### config.mk
export PLATFORM = ihp-sg13g2
export DESIGN_NAME = ram_arbiter
export DESIGN_NICKNAME = d
export VERILOG_FILES = /design/src/rtl/cpu_types_pkg.sv /design/src/rtl/ram_timeout_counter.sv /design/src/rtl/ram_arbiter.sv
export SDC_FILE = /design/constraint.sdc
export NUM_CORES = 1
export LEC_CHECK = 0
export BUFFER_PORTS_ARGS = -buffer_cell sg13g2_buf_2
export CAP_MARGIN = 20
export CORE_MARGIN = 25
export CORE_UTILIZATION = 51
export CTS_BUF_LIST = sg13g2_buf_4 sg13g2_buf_8 sg13g2_buf_16
export CTS_CLUSTER_SIZE = 5
export DETAILED_ROUTE_END_ITERATION = 8
export MAX_ROUTING_LAYER = Metal4
export PLACE_DENSITY = 0.87
export SLEW_MARGIN = 20
export SYNTH_ARGS = -nofsm -noshare
export SYNTH_HDL_FRONTEND = slang
export SYNTH_SLANG_ARGS = --single-unit
### constraint.sdc
create_clock -name CLK -period 3.3 [get_ports CLK]
set_input_delay 0.66 -clock CLK [delete_from_list [all_inputs] [get_ports CLK]]
set_output_delay 0.66 -clock CLK [all_outputs]
set_load 0.02 [all_outputs]
### src/rtl/cpu_types_pkg.sv
// Shared types and constants for the RAM arbiter and its timeout counter.
package cpu_types_pkg;

    typedef logic [31:0] word_t;

    typedef enum logic [1:0] {
        IDLE   = 2'd0,
        IGRANT = 2'd1,
        DGRANT = 2'd2
    } arb_state_t;

    // Returned to the requester whose transaction was aborted by the timeout.
    localparam word_t ARB_BAD_DATA = 32'hBAD1_BAD1;

endpackage

### src/rtl/ram_timeout_counter.sv
// Counts grant-state cycles without ram_ready; expire flags the final allowed cycle.
module ram_timeout_counter #(
    parameter int TIMEOUT = 64
) (
    input  logic clk,
    input  logic rst_n,
    input  logic load,
    input  logic inc,
    output logic expire
);

    localparam int CW = (TIMEOUT > 2) ? $clog2(TIMEOUT) : 1;
    localparam logic [CW-1:0] LAST = CW'(TIMEOUT - 1);

    logic [CW-1:0] cnt_q;
    logic [CW-1:0] cnt_d;

    always_comb begin
        cnt_d = cnt_q;
        if (load) begin
            cnt_d = '0;
        end else if (inc && (cnt_q != LAST)) begin
            cnt_d = cnt_q + CW'(1);
        end
    end

    always_ff @(posedge clk) begin
        if (!rst_n) begin
            cnt_q <= '0;
        end else begin
            cnt_q <= cnt_d;
        end
    end

    assign expire = (cnt_q == LAST);

endmodule

### src/rtl/ram_arbiter.sv
// Single-port RAM arbiter between icache and dcache: dcache priority with
// starvation relief for fetch, latched address/data, and a transaction timeout.
module ram_arbiter
    import cpu_types_pkg::*;
#(
    parameter int STARVE_MAX = 4,
    parameter int TIMEOUT    = 64
) (
    input  logic  CLK,
    input  logic  nRST,
    input  logic  iREN,
    input  word_t iaddr,
    output logic  iwait,
    output word_t iload,
    input  logic  dREN,
    input  logic  dWEN,
    input  word_t daddr,
    input  word_t dstore,
    output logic  dwait,
    output word_t dload,
    output logic  ram_REN,
    output logic  ram_WEN,
    output word_t ram_addr,
    output word_t ram_store,
    input  word_t ram_load,
    input  logic  ram_ready,
    output logic  arb_err
);

    localparam int SW = $clog2(STARVE_MAX + 1);
    localparam logic [SW-1:0] STARVE_LIM = SW'(STARVE_MAX);

    arb_state_t    state_q,   state_d;
    logic [SW-1:0] starve_q,  starve_d;
    word_t         addr_q,    addr_d;
    word_t         store_q,   store_d;
    logic          ren_q,     ren_d;
    logic          wen_q,     wen_d;
    logic          err_q,     err_d;

    logic       tmr_load;
    logic       tmr_inc;
    logic       tmr_expire;
    logic       dreq;
    logic       done;
    logic       decide;
    arb_state_t pick;
    word_t      resp;

    ram_timeout_counter #(
        .TIMEOUT (TIMEOUT)
    ) u_timeout (
        .clk    (CLK),
        .rst_n  (nRST),
        .load   (tmr_load),
        .inc    (tmr_inc),
        .expire (tmr_expire)
    );

    assign dreq = dREN | dWEN;
    // ram_ready on the expiry cycle is still a normal completion.
    assign done = ram_ready | tmr_expire;
    assign resp = ram_ready ? ram_load : ARB_BAD_DATA;

    always_comb begin
        state_d  = state_q;
        starve_d = starve_q;
        addr_d   = addr_q;
        store_d  = store_q;
        ren_d    = ren_q;
        wen_d    = wen_q;
        err_d    = err_q;
        iwait    = 1'b1;
        dwait    = 1'b1;
        iload    = '0;
        dload    = '0;
        tmr_load = 1'b0;
        tmr_inc  = (state_q != IDLE) && !ram_ready;
        decide   = 1'b0;
        pick     = IDLE;

        case (state_q)
            IDLE: begin
                decide = 1'b1;
                if (dreq && (starve_q < STARVE_LIM)) pick = DGRANT;
                else if (iREN)                      pick = IGRANT;
                else if (dreq)                      pick = DGRANT;
            end
            IGRANT: begin
                if (done) begin
                    iwait  = 1'b0;
                    iload  = resp;
                    err_d  = err_q | ~ram_ready;
                    decide = 1'b1;
                    // Fetch just finished; its request is still high this cycle.
                    if (dreq) pick = DGRANT;
                end
            end
            DGRANT: begin
                if (done) begin
                    dwait  = 1'b0;
                    dload  = resp;
                    err_d  = err_q | ~ram_ready;
                    decide = 1'b1;
                    if (iREN) pick = IGRANT;
                end
            end
            default: begin
                decide = 1'b1;
            end
        endcase

        if (decide) begin
            state_d = pick;
            ren_d   = 1'b0;
            wen_d   = 1'b0;
            if (pick == IGRANT) begin
                addr_d   = iaddr;
                ren_d    = 1'b1;
                starve_d = '0;
                tmr_load = 1'b1;
            end else if (pick == DGRANT) begin
                addr_d   = daddr;
                store_d  = dstore;
                wen_d    = dWEN;
                ren_d    = ~dWEN;
                tmr_load = 1'b1;
                if (!iREN)                       starve_d = '0;
                else if (starve_q != STARVE_LIM) starve_d = starve_q + SW'(1);
            end
        end
    end

    always_ff @(posedge CLK) begin
        if (!nRST) begin
            state_q  <= IDLE;
            starve_q <= '0;
            addr_q   <= '0;
            store_q  <= '0;
            ren_q    <= 1'b0;
            wen_q    <= 1'b0;
            err_q    <= 1'b0;
        end else begin
            state_q  <= state_d;
            starve_q <= starve_d;
            addr_q   <= addr_d;
            store_q  <= store_d;
            ren_q    <= ren_d;
            wen_q    <= wen_d;
            err_q    <= err_d;
        end
    end

    assign ram_REN   = ren_q;
    assign ram_WEN   = wen_q;
    assign ram_addr  = addr_q;
    assign ram_store = store_q;
    assign arb_err   = err_q;

endmodule

After elaboration in Yosys (flattened, before gate mapping)
Cells that the tools add are included.

Input port bits: 134. Output and inout port bits: 133. Register bits after elaboration: 78.

Reductions and logical operators: 13. Equal/unequal tests: 8. Magnitude comparators: 1. Bitwise gates (word level): 7. $add $sub $neg: 2. Muxes and demuxes: 29.

Operators by type and width (count): $mux 32 (6); $mux 1 (14); $mux 3 (4); $mux 2 (4); $add 6x1->6 const B (1); $eq 6x6->1 const B (1); $ne 6x6->1 const B (1); $pmux 2 s3 (1); $reduce_and 3->1 (2); $eq 2x1->1 const B (2); $eq 2x2->1 const B (2); $not 1->1 (4); $reduce_and 2->1 (2); $reduce_bool 2->1 (2); $reduce_or 2->1 (2); $add 3x1->3 const B (1); $logic_and 1x1->1 (3); $lt 3x3->1 const B (1); $ne 3x1->1 const B (1); $ne 3x3->1 const B (1); $or 1x1->1 (3); $logic_not 2->1 (1); $logic_not 1->1 (1).

Depth between registers and ports, before layout
Gate-level depths: netlist of run 1.

Depth after elaboration: 10. Mapped depth: 10. Gate-level depth less buffers: 6.

Modules after synthesis
A second synthesis of run 1 with hierarchy kept.

Cells, all modules: 497. Area total of the unflattened synthesis: 7852.7 µm².

By module, submodules not included: ram_arbiter (area each 7302.9 µm², cells each 464, times used 1); ram_timeout_counter (area each 549.8 µm², cells each 33, times used 1).

Least setup slack after synthesis of run 1
Ideal clock, no wire load.

Path type: input port to output port. Start point: in ram_ready. End point: out dload[15]. Data arrival time: 1374 ps. Buffers on the path: 3. Setup slack: 1266 ps. Stages: 6. Required time: 2640 ps. Cells stage by stage: buf_1 nor2_1 or2_1 buf_2 buf_2 nor2_1.

Cells in the longest elaborated chain, start to end: 3.

RTL lines: from (decl) (line ram_arbiter.sv:26) `input logic ram_ready,`; $mux 32 or $or 1x1->1 (tied branches) (line ram_arbiter.sv:63, ram_arbiter.sv:62); $mux 32 * (line ram_arbiter.sv:100) `if (done) begin`; $mux 32 * (line ram_arbiter.sv:82) `case (state_q)`; to (decl) (line ram_arbiter.sv:20) `output word_t dload,`.

Mark *: on every way between the ends. The rest lies on a longest branch, timed or not.

Worst setup path in the final report of run 1
Start point: reg u_timeout.cnt_q[0]. End point: out dload[25].

Cells in the longest elaborated chain, start to end: 4.

RTL lines: from (decl) (line ram_timeout_counter.sv:15) `logic [CW-1:0] cnt_q;`; from (signal assigned) (line ram_timeout_counter.sv:31) `cnt_q <= cnt_d;`; $eq 6x6->1 (line ram_timeout_counter.sv:35) `assign expire = (cnt_q == LAST);`; $or 1x1->1 (line ram_arbiter.sv:62) `assign done = ram_ready | tmr_expire;`; $mux 32 (line ram_arbiter.sv:100); $mux 32 (line ram_arbiter.sv:82).

Every way passes these cells.

==> results of run 1 <==
==> worst paths after layout <==
kind / from / end / slack, ns / depth (start not counted)
setup / recovery: u_timeout.cnt_q[0] / dload[25] / 0.89 / 7
hold / removal: arb_err / arb_err / 0.30 / 2
setup reg to reg: u_timeout.cnt_q[0] / ram_store[20] / 1.42 / 9
hold reg to reg: arb_err / arb_err / 0.30 / 2
==> report_power, final <==
group	internal (mW)	total, mW	switching [mW]
clock network	0.741	1.04	0.299
logic	0.207	0.461	0.254
registers	1.38	1.41	0.0307
==> per-layer routing <==
metal | track usage [%] | share of wire, % | vias to the layer above
Metal4 | 0.189 | 2.9 | 0
Metal1 | - | - | 2399
Metal5 | - | 0 | -
Metal2 | 24.8 | 51 | 2082
Metal3 | 16.6 | 46 | 111
==> cell type report <==
| class | instances | area [um2] |
|---|---|---|
| Timing Repair Buffer | 315 | 2770 |
| Tie cell | 78 | 566 |
| Sequential cell | 78 | 3820 |
| Clock inverter | 2 | 10.9 |
| Fill cell | 674 | 3500 |
| Inverter | 5 | 27.2 |
| Multi-Input combinational cell | 394 | 3600 |
| Clock buffer | 17 | 740 |
==> cells by family after synthesis <==
logic type | synth area share [%]
and+or+nand+nor | 27.6
AOI/OAI and AO/OA | 9.46
DFF | 48.1
buffers and inverters | 6.49
muxes | 7.31
xor gates and xnor gates | 0.914
other | 0.0914
==> layout by cell type, fill, tap and decap left out, types with 2 or more instances in the layout <==
cell / netlist / routed
or2_1: 3 / 3
buf_1: 17 / 48
a21oi_1: 39 / 39
inv_1: 5 / 7
and2_1: 4 / 4
buf_16: 0 / 16
nor2b_1: 23 / 23
xor2_1: 3 / 3
nand3b_1: 2 / 2
nand2_1: 52 / 52
xnor2_1: 2 / 2
a22oi_1: 3 / 3
tiehi: 1 / 78
nand3_1: 2 / 2
nor2_1: 144 / 144
o21ai_1: 37 / 37
and4_1: 2 / 2
or3_1: 2 / 2
buf_2: 12 / 267
nand2b_1: 37 / 37
mux2_1: 32 / 32
dfrbpq_1: 78 / 78
==> metrics by stage <==
| step | area (um2) | worst slack (ns) | hold slack [ns] | cells | util (%) |
|---|---|---|---|---|---|
| 6_report | 11500 | 0.890 | 0.298 | 889 | 76.7 |
| 5_1_grt | 11500 | 0.741 | 0.315 | 889 | 76.7 |
| 4_1_cts | 11500 | 0.903 | 0.306 | 889 | 76.7 |
| 3_5_place_dp | 10800 | 0.944 | 0.296 | 870 | 71.7 |
| 3_3_place_gp | 10800 | 1.09 | 0.275 | 870 | 71.7 |
| 2_1_floorplan | 8500 | 1.27 | 0.262 | 596 | - |
==> sequential cells by signal, indices dropped and copies added (netlist names) <==
name             cells
starve_q             3
ram_REN              1
ram_addr            32
arb_err              1
ram_WEN              1
u_timeout.cnt_q      6
state_q              2
ram_store           32
==> critical path: stages, from the launching register on <==
cell	delay, ns
dfrbpq_1	0.23
nand4_1	0.22
nor2_1	0.20
nor2_1	0.08
or2_1	0.16
buf_1	0.16
nor2_1	0.12
buf_2	0.13
==> impl_metrics.csv, run 1 <==
group,metric,value,unit
sta,max_freq,415,MHz
power_and_ir_drop,ir_drop,0.00531,V
routing,dr_wl_metal4,698,um
min_path,min_path_type,"register to register",
sta,slew_violations,0,
synth,yosys-top-cells-area,"dfrbpq_1 48%, nor2_1 13%, mux2_1 7.3%",
sta,grt_setup_unrepaired,"no",
placement,dp.final_hpwl,20700,um
layout,drive_gt1_share,32.3,%
setup_path,critPathKind,"register to output pin",
sta,final.setup.tns,0,ns
floorplan,ios,267,
synth,seq_area_frac_synth,48.1,%
layout,final_nets,1023,
routing,drtAntennaViolNets,0,
routing,wl,24100,um
global_route,grt_use_total,14.1,%
global_route,antenna_found_initial,0,
cts,numCtsBuffers,17,
routing,drt_iter0_markers,293,
layout,diodes,0,
synth,netlist_top_cells_count,"144 x nor2_1, 78 x dfrbpq_1, 52 x nand2_1",
sta,drv_fanout,1,
routing,drc,0,
synth,syn_area_per_cell,15.3,um2
synth,syn_area,0.00794,mm2
sta,finalCritPeriodShare,73.0,%
sta,slew_headroom,87.0,%
power_and_ir_drop,p_total,2.91,mW
global_route,grt_pass1_wl,34400,um
routing,drtPass1Iterations,4,
routing,vias,4592,
synth,synthDistinctLibCells,30,
cts,clock-sinks,78,
global_route,grt_max_degree,17,
sta,setup_viol,0,
floorplan,die-area,0.0305,mm2
synth,yosys_most_used_dff,"dfrbpq_1",
floorplan,row_count,32,
floorplan,die_h,175,um
setup_path,startpoint_type,"register",
cts,cts_setup_buffers,0,
cts,cts-root-buf,"buf_4",
setup_path,crit_arrival,1.75,ns
floorplan,initial_core_util,52.8,%
synth,synth_top_area_share,48.1,%
cts,hold_buffers,0,
global_route,grt_pass1_vias,4575,
synth,synth.most_common_cell,"nor2_1",
floorplan,n_tap_cell,0,
cts,tritoncts,"built",
cts,clkTransAtPathRegs,0.03,ns
routing,wl_metal2,12300,um
placement,io_buffer_count,266,
floorplan,coreArea,0.0150,mm2
cts,cts_resized,0,
status,violations,"fanout limit",
sta,skew,0.00654,ns
sta,period_minus_slack,2.41,ns
setup_path,setup.worst_path.end_class,"output pin",
layout,synthToLayoutAreaGrowth,45.2,%
routing,dr_wl_metal3,11100,um
synth,syn_inst,519,
status,status,"finished, violations left",
power_and_ir_drop,p_leak,306,nW
synth,yosys_warnings,1,
routing,route.detailed.wl_per_inst,27.1,um
setup_path,required,2.64,ns
synth,synth_seq_cells,78,
cts,clk_latency,0.45,ns
cts,clock_path_buffers,2,
sta,worst_pin_slew,0.325,ns
cts,htree_num_levels,4,
floorplan,die_w,175,um
routing,drt-vias-per-instance,5.17,
placement,gp_congestion,0.810,
global_route,grt.overflow.total,0,
sta,final_hold_viol_count,0,
job,max-cap-violations,0,
synth,yosysTopAreaCell,"dfrbpq_1",
setup_path,critPathMaxFanout,8,
power_and_ir_drop,power.density,252,mW/mm2
(Power assumes the default switching activity.)
==> run 2, diff against run 1 <==
--- a/config.mk
+++ b/config.mk
@@ -8,12 +8,12 @@
 export BUFFER_PORTS_ARGS = -buffer_cell sg13g2_buf_2
 export CAP_MARGIN = 20
 export CORE_MARGIN = 25
-export CORE_UTILIZATION = 51
+export CORE_UTILIZATION = 47
 export CTS_BUF_LIST = sg13g2_buf_4 sg13g2_buf_8 sg13g2_buf_16
 export CTS_CLUSTER_SIZE = 5
 export DETAILED_ROUTE_END_ITERATION = 8
 export MAX_ROUTING_LAYER = Metal4
-export PLACE_DENSITY = 0.87
+export PLACE_DENSITY = 0.8
 export SLEW_MARGIN = 20
 export SYNTH_ARGS = -nofsm -noshare
 export SYNTH_HDL_FRONTEND = slang
==> constraint.sdc (replaced) <==
create_clock -name CLK -period 2.45 [get_ports CLK]
set_input_delay 0.49 -clock CLK [delete_from_list [all_inputs] [get_ports CLK]]
set_output_delay 0.49 -clock CLK [all_outputs]
set_load 0.02 [all_outputs]
==> run 2 against run 1 <==
Compared with the run above:
- the flow still finishes with violations (fanout limit)
- count of clock-buffer cells in the layout stayed put
- global-route usage is 1.1 points lower
- via count is 0.98% lower
==> impl_metrics.csv, run 2 (synthesis results as in run 1) <==
group,metric,value,unit
status,status,"finished, violations left",
status,violations,"fanout limit",
power_and_ir_drop,power.density,339,mW/mm2
routing,vias,4547,
sta,slew_violations,0,
placement,placedCellCount,874,
sta,max_freq,438,MHz
placement,post_dp_cell_area,0.0108,mm2
job,max-cap-violations,0,
floorplan,die_h,180,um
sta,setup_viol,0,
cts,numCtsBuffers,17,
layout,instances_no_fill,893,
sta,grt_setup_unrepaired,"no",
layout,final_cell_mix,"267 x buf_2, 143 x nor2_1, 78 x dfrbpq_1, 78 x tiehi",
floorplan,initial_core_util,47.9,%
layout,multi_input_area,0.00360,mm2
setup_path,crit_arrival,1.79,ns
floorplan,ios,267,
setup_path,required,1.96,ns
placement,io_buffer_count,266,
floorplan,coreArea,0.0166,mm2
global_route,grt_pass1_wl,33200,um
layout,seqCellArea,0.00382,mm2
routing,drtAntennaViolNets,0,
routing,drtPass1Iterations,4,
setup_path,setup.worst_path.end_class,"output pin",
min_path,min_path_type,"input port to register",
placement,place_ws,0.594,ns
floorplan,die_w,180,um
cts,clkTransAtPathRegs,0.04,ns
global_route,antenna_found_initial,0,
sta,final_hold_viol_count,0,
layout,drive_gt1_share,32.3,%
global_route,grt_use_total,13.0,%
layout,final_nets,1027,
sta,period_minus_slack,2.28,ns
routing,drt-vias-per-instance,5.09,
global_route,grt_pass1_vias,4562,
power_and_ir_drop,p_total,3.92,mW
routing,wl,23100,um
layout,synthToLayoutAreaGrowth,45.6,%
routing,drc,0,
sta,worst_pin_slew,0.325,ns
layout,fill_cells,852,
power_and_ir_drop,ir_drop,0.00429,V
global_route,use_metal4,0,%
placement,gp_congestion,0.757,
sta,finalCritPeriodShare,93.1,%
cts,clk_latency,0.45,ns
cts,htree_num_levels,4,
sta,drv_fanout,1,
power_and_ir_drop,p_leak,388,nW
global_route,grt_max_degree,17,
sta,finalWorstSetupSlack,0.168,ns
floorplan,row_count,34,
sta,final.setup.tns,0,ns
setup_path,critPathMaxFanout,8,
setup_path,startpoint_type,"register",
placement,dp.final_hpwl,19800,um
min_path,worstHoldPathCells,3,
layout,final_common_cell,"buf_2",
global_route,use_metal3,13.7,%
cts,cts-root-buf,"buf_4",
setup_path,rr_worst_depth,8,
routing,drt_iter0_markers,237,
layout,final_cell_area,0.0116,mm2
cts,clock-sinks,78,
global_route,top_usage_layer,"Metal2",
sta,slew_headroom,87.1,%
routing,route.detailed.wl_per_inst,25.9,um
sta,skew,0.00706,ns
global_route,grt.overflow.total,0,
floorplan,die-area,0.0324,mm2
layout,diodes,0,
cts,clock_path_buffers,2,
setup_path,critPathKind,"register to output pin",
global_route,grt_util_metal2,25.1,%
floorplan,n_tap_cell,0,
cts,tritoncts,"built",
-- run 2: cell types whose count changed in the layout (fill, tap and decap cells not counted) --
cell / before / now
buf_1: 48 / 52
nor2_1: 144 / 143
nor2_2: 0 / 1
-- run 2: area by class of cell --
| class | instances | share of cell area (%) |
|---|---|---|
| timing repair buffer | 319 | 24.2 |
| tie | 78 | 4.89 |
| sequential | 78 | 33.0 |
| clock buffer | 17 | 6.40 |
| multi-input combinational | 394 | 31.1 |
| inverter | 5 | 0.235 |
| clock inverter | 2 | 0.0941 |
-- run 2: what timing repair did --
action                                  in CTS  in global routing
resized for setup                            0                  1
endpoints found under the setup margin       0                  3
setup buffers                                0                  0
hold buffers                                 0                  0
-- run 2: report_power, final --
group / total (mW) / internal [mW] / switching, mW
clock: 1.41 / 0.998 / 0.415
combinational: 0.616 / 0.281 / 0.335
sequential: 1.89 / 1.85 / 0.0383
-- run 2: final timing paths --
check	slack, ns	end	start
max	0.17	iload[29]	u_timeout.cnt_q[1]
min	0.21	ram_store[20]	dstore[20]
max reg2reg	0.77	ram_store[26]	u_timeout.cnt_q[1]
min reg2reg	0.29	arb_err	arb_err
-- run 2: through the flow --
stage                     hold slack, ns  utilization [%]
after global routing               0.168             69.7
final                              0.206             69.7
after CTS                          0.190             69.7
after global placement             0.280             65.2
after floorplan                    0.262                -
after detailed placement           0.279             65.2
-- run 2: worst max-delay path, cell delays in order (launching register included) --
cell	delay (ns)
dfrbpq_1	0.21
nand4_1	0.23
nor2_2	0.15
o21ai_1	0.16
buf_1	0.17
buf_1	0.17
nor2_1	0.11
buf_2	0.13
-- run 2: per-layer routing --
metal | up-vias | wire, um
Metal5 | - | 0
Metal3 | 92 | 9740
Metal4 | 0 | 468
Metal1 | 2406 | -
Metal2 | 2049 | 12900
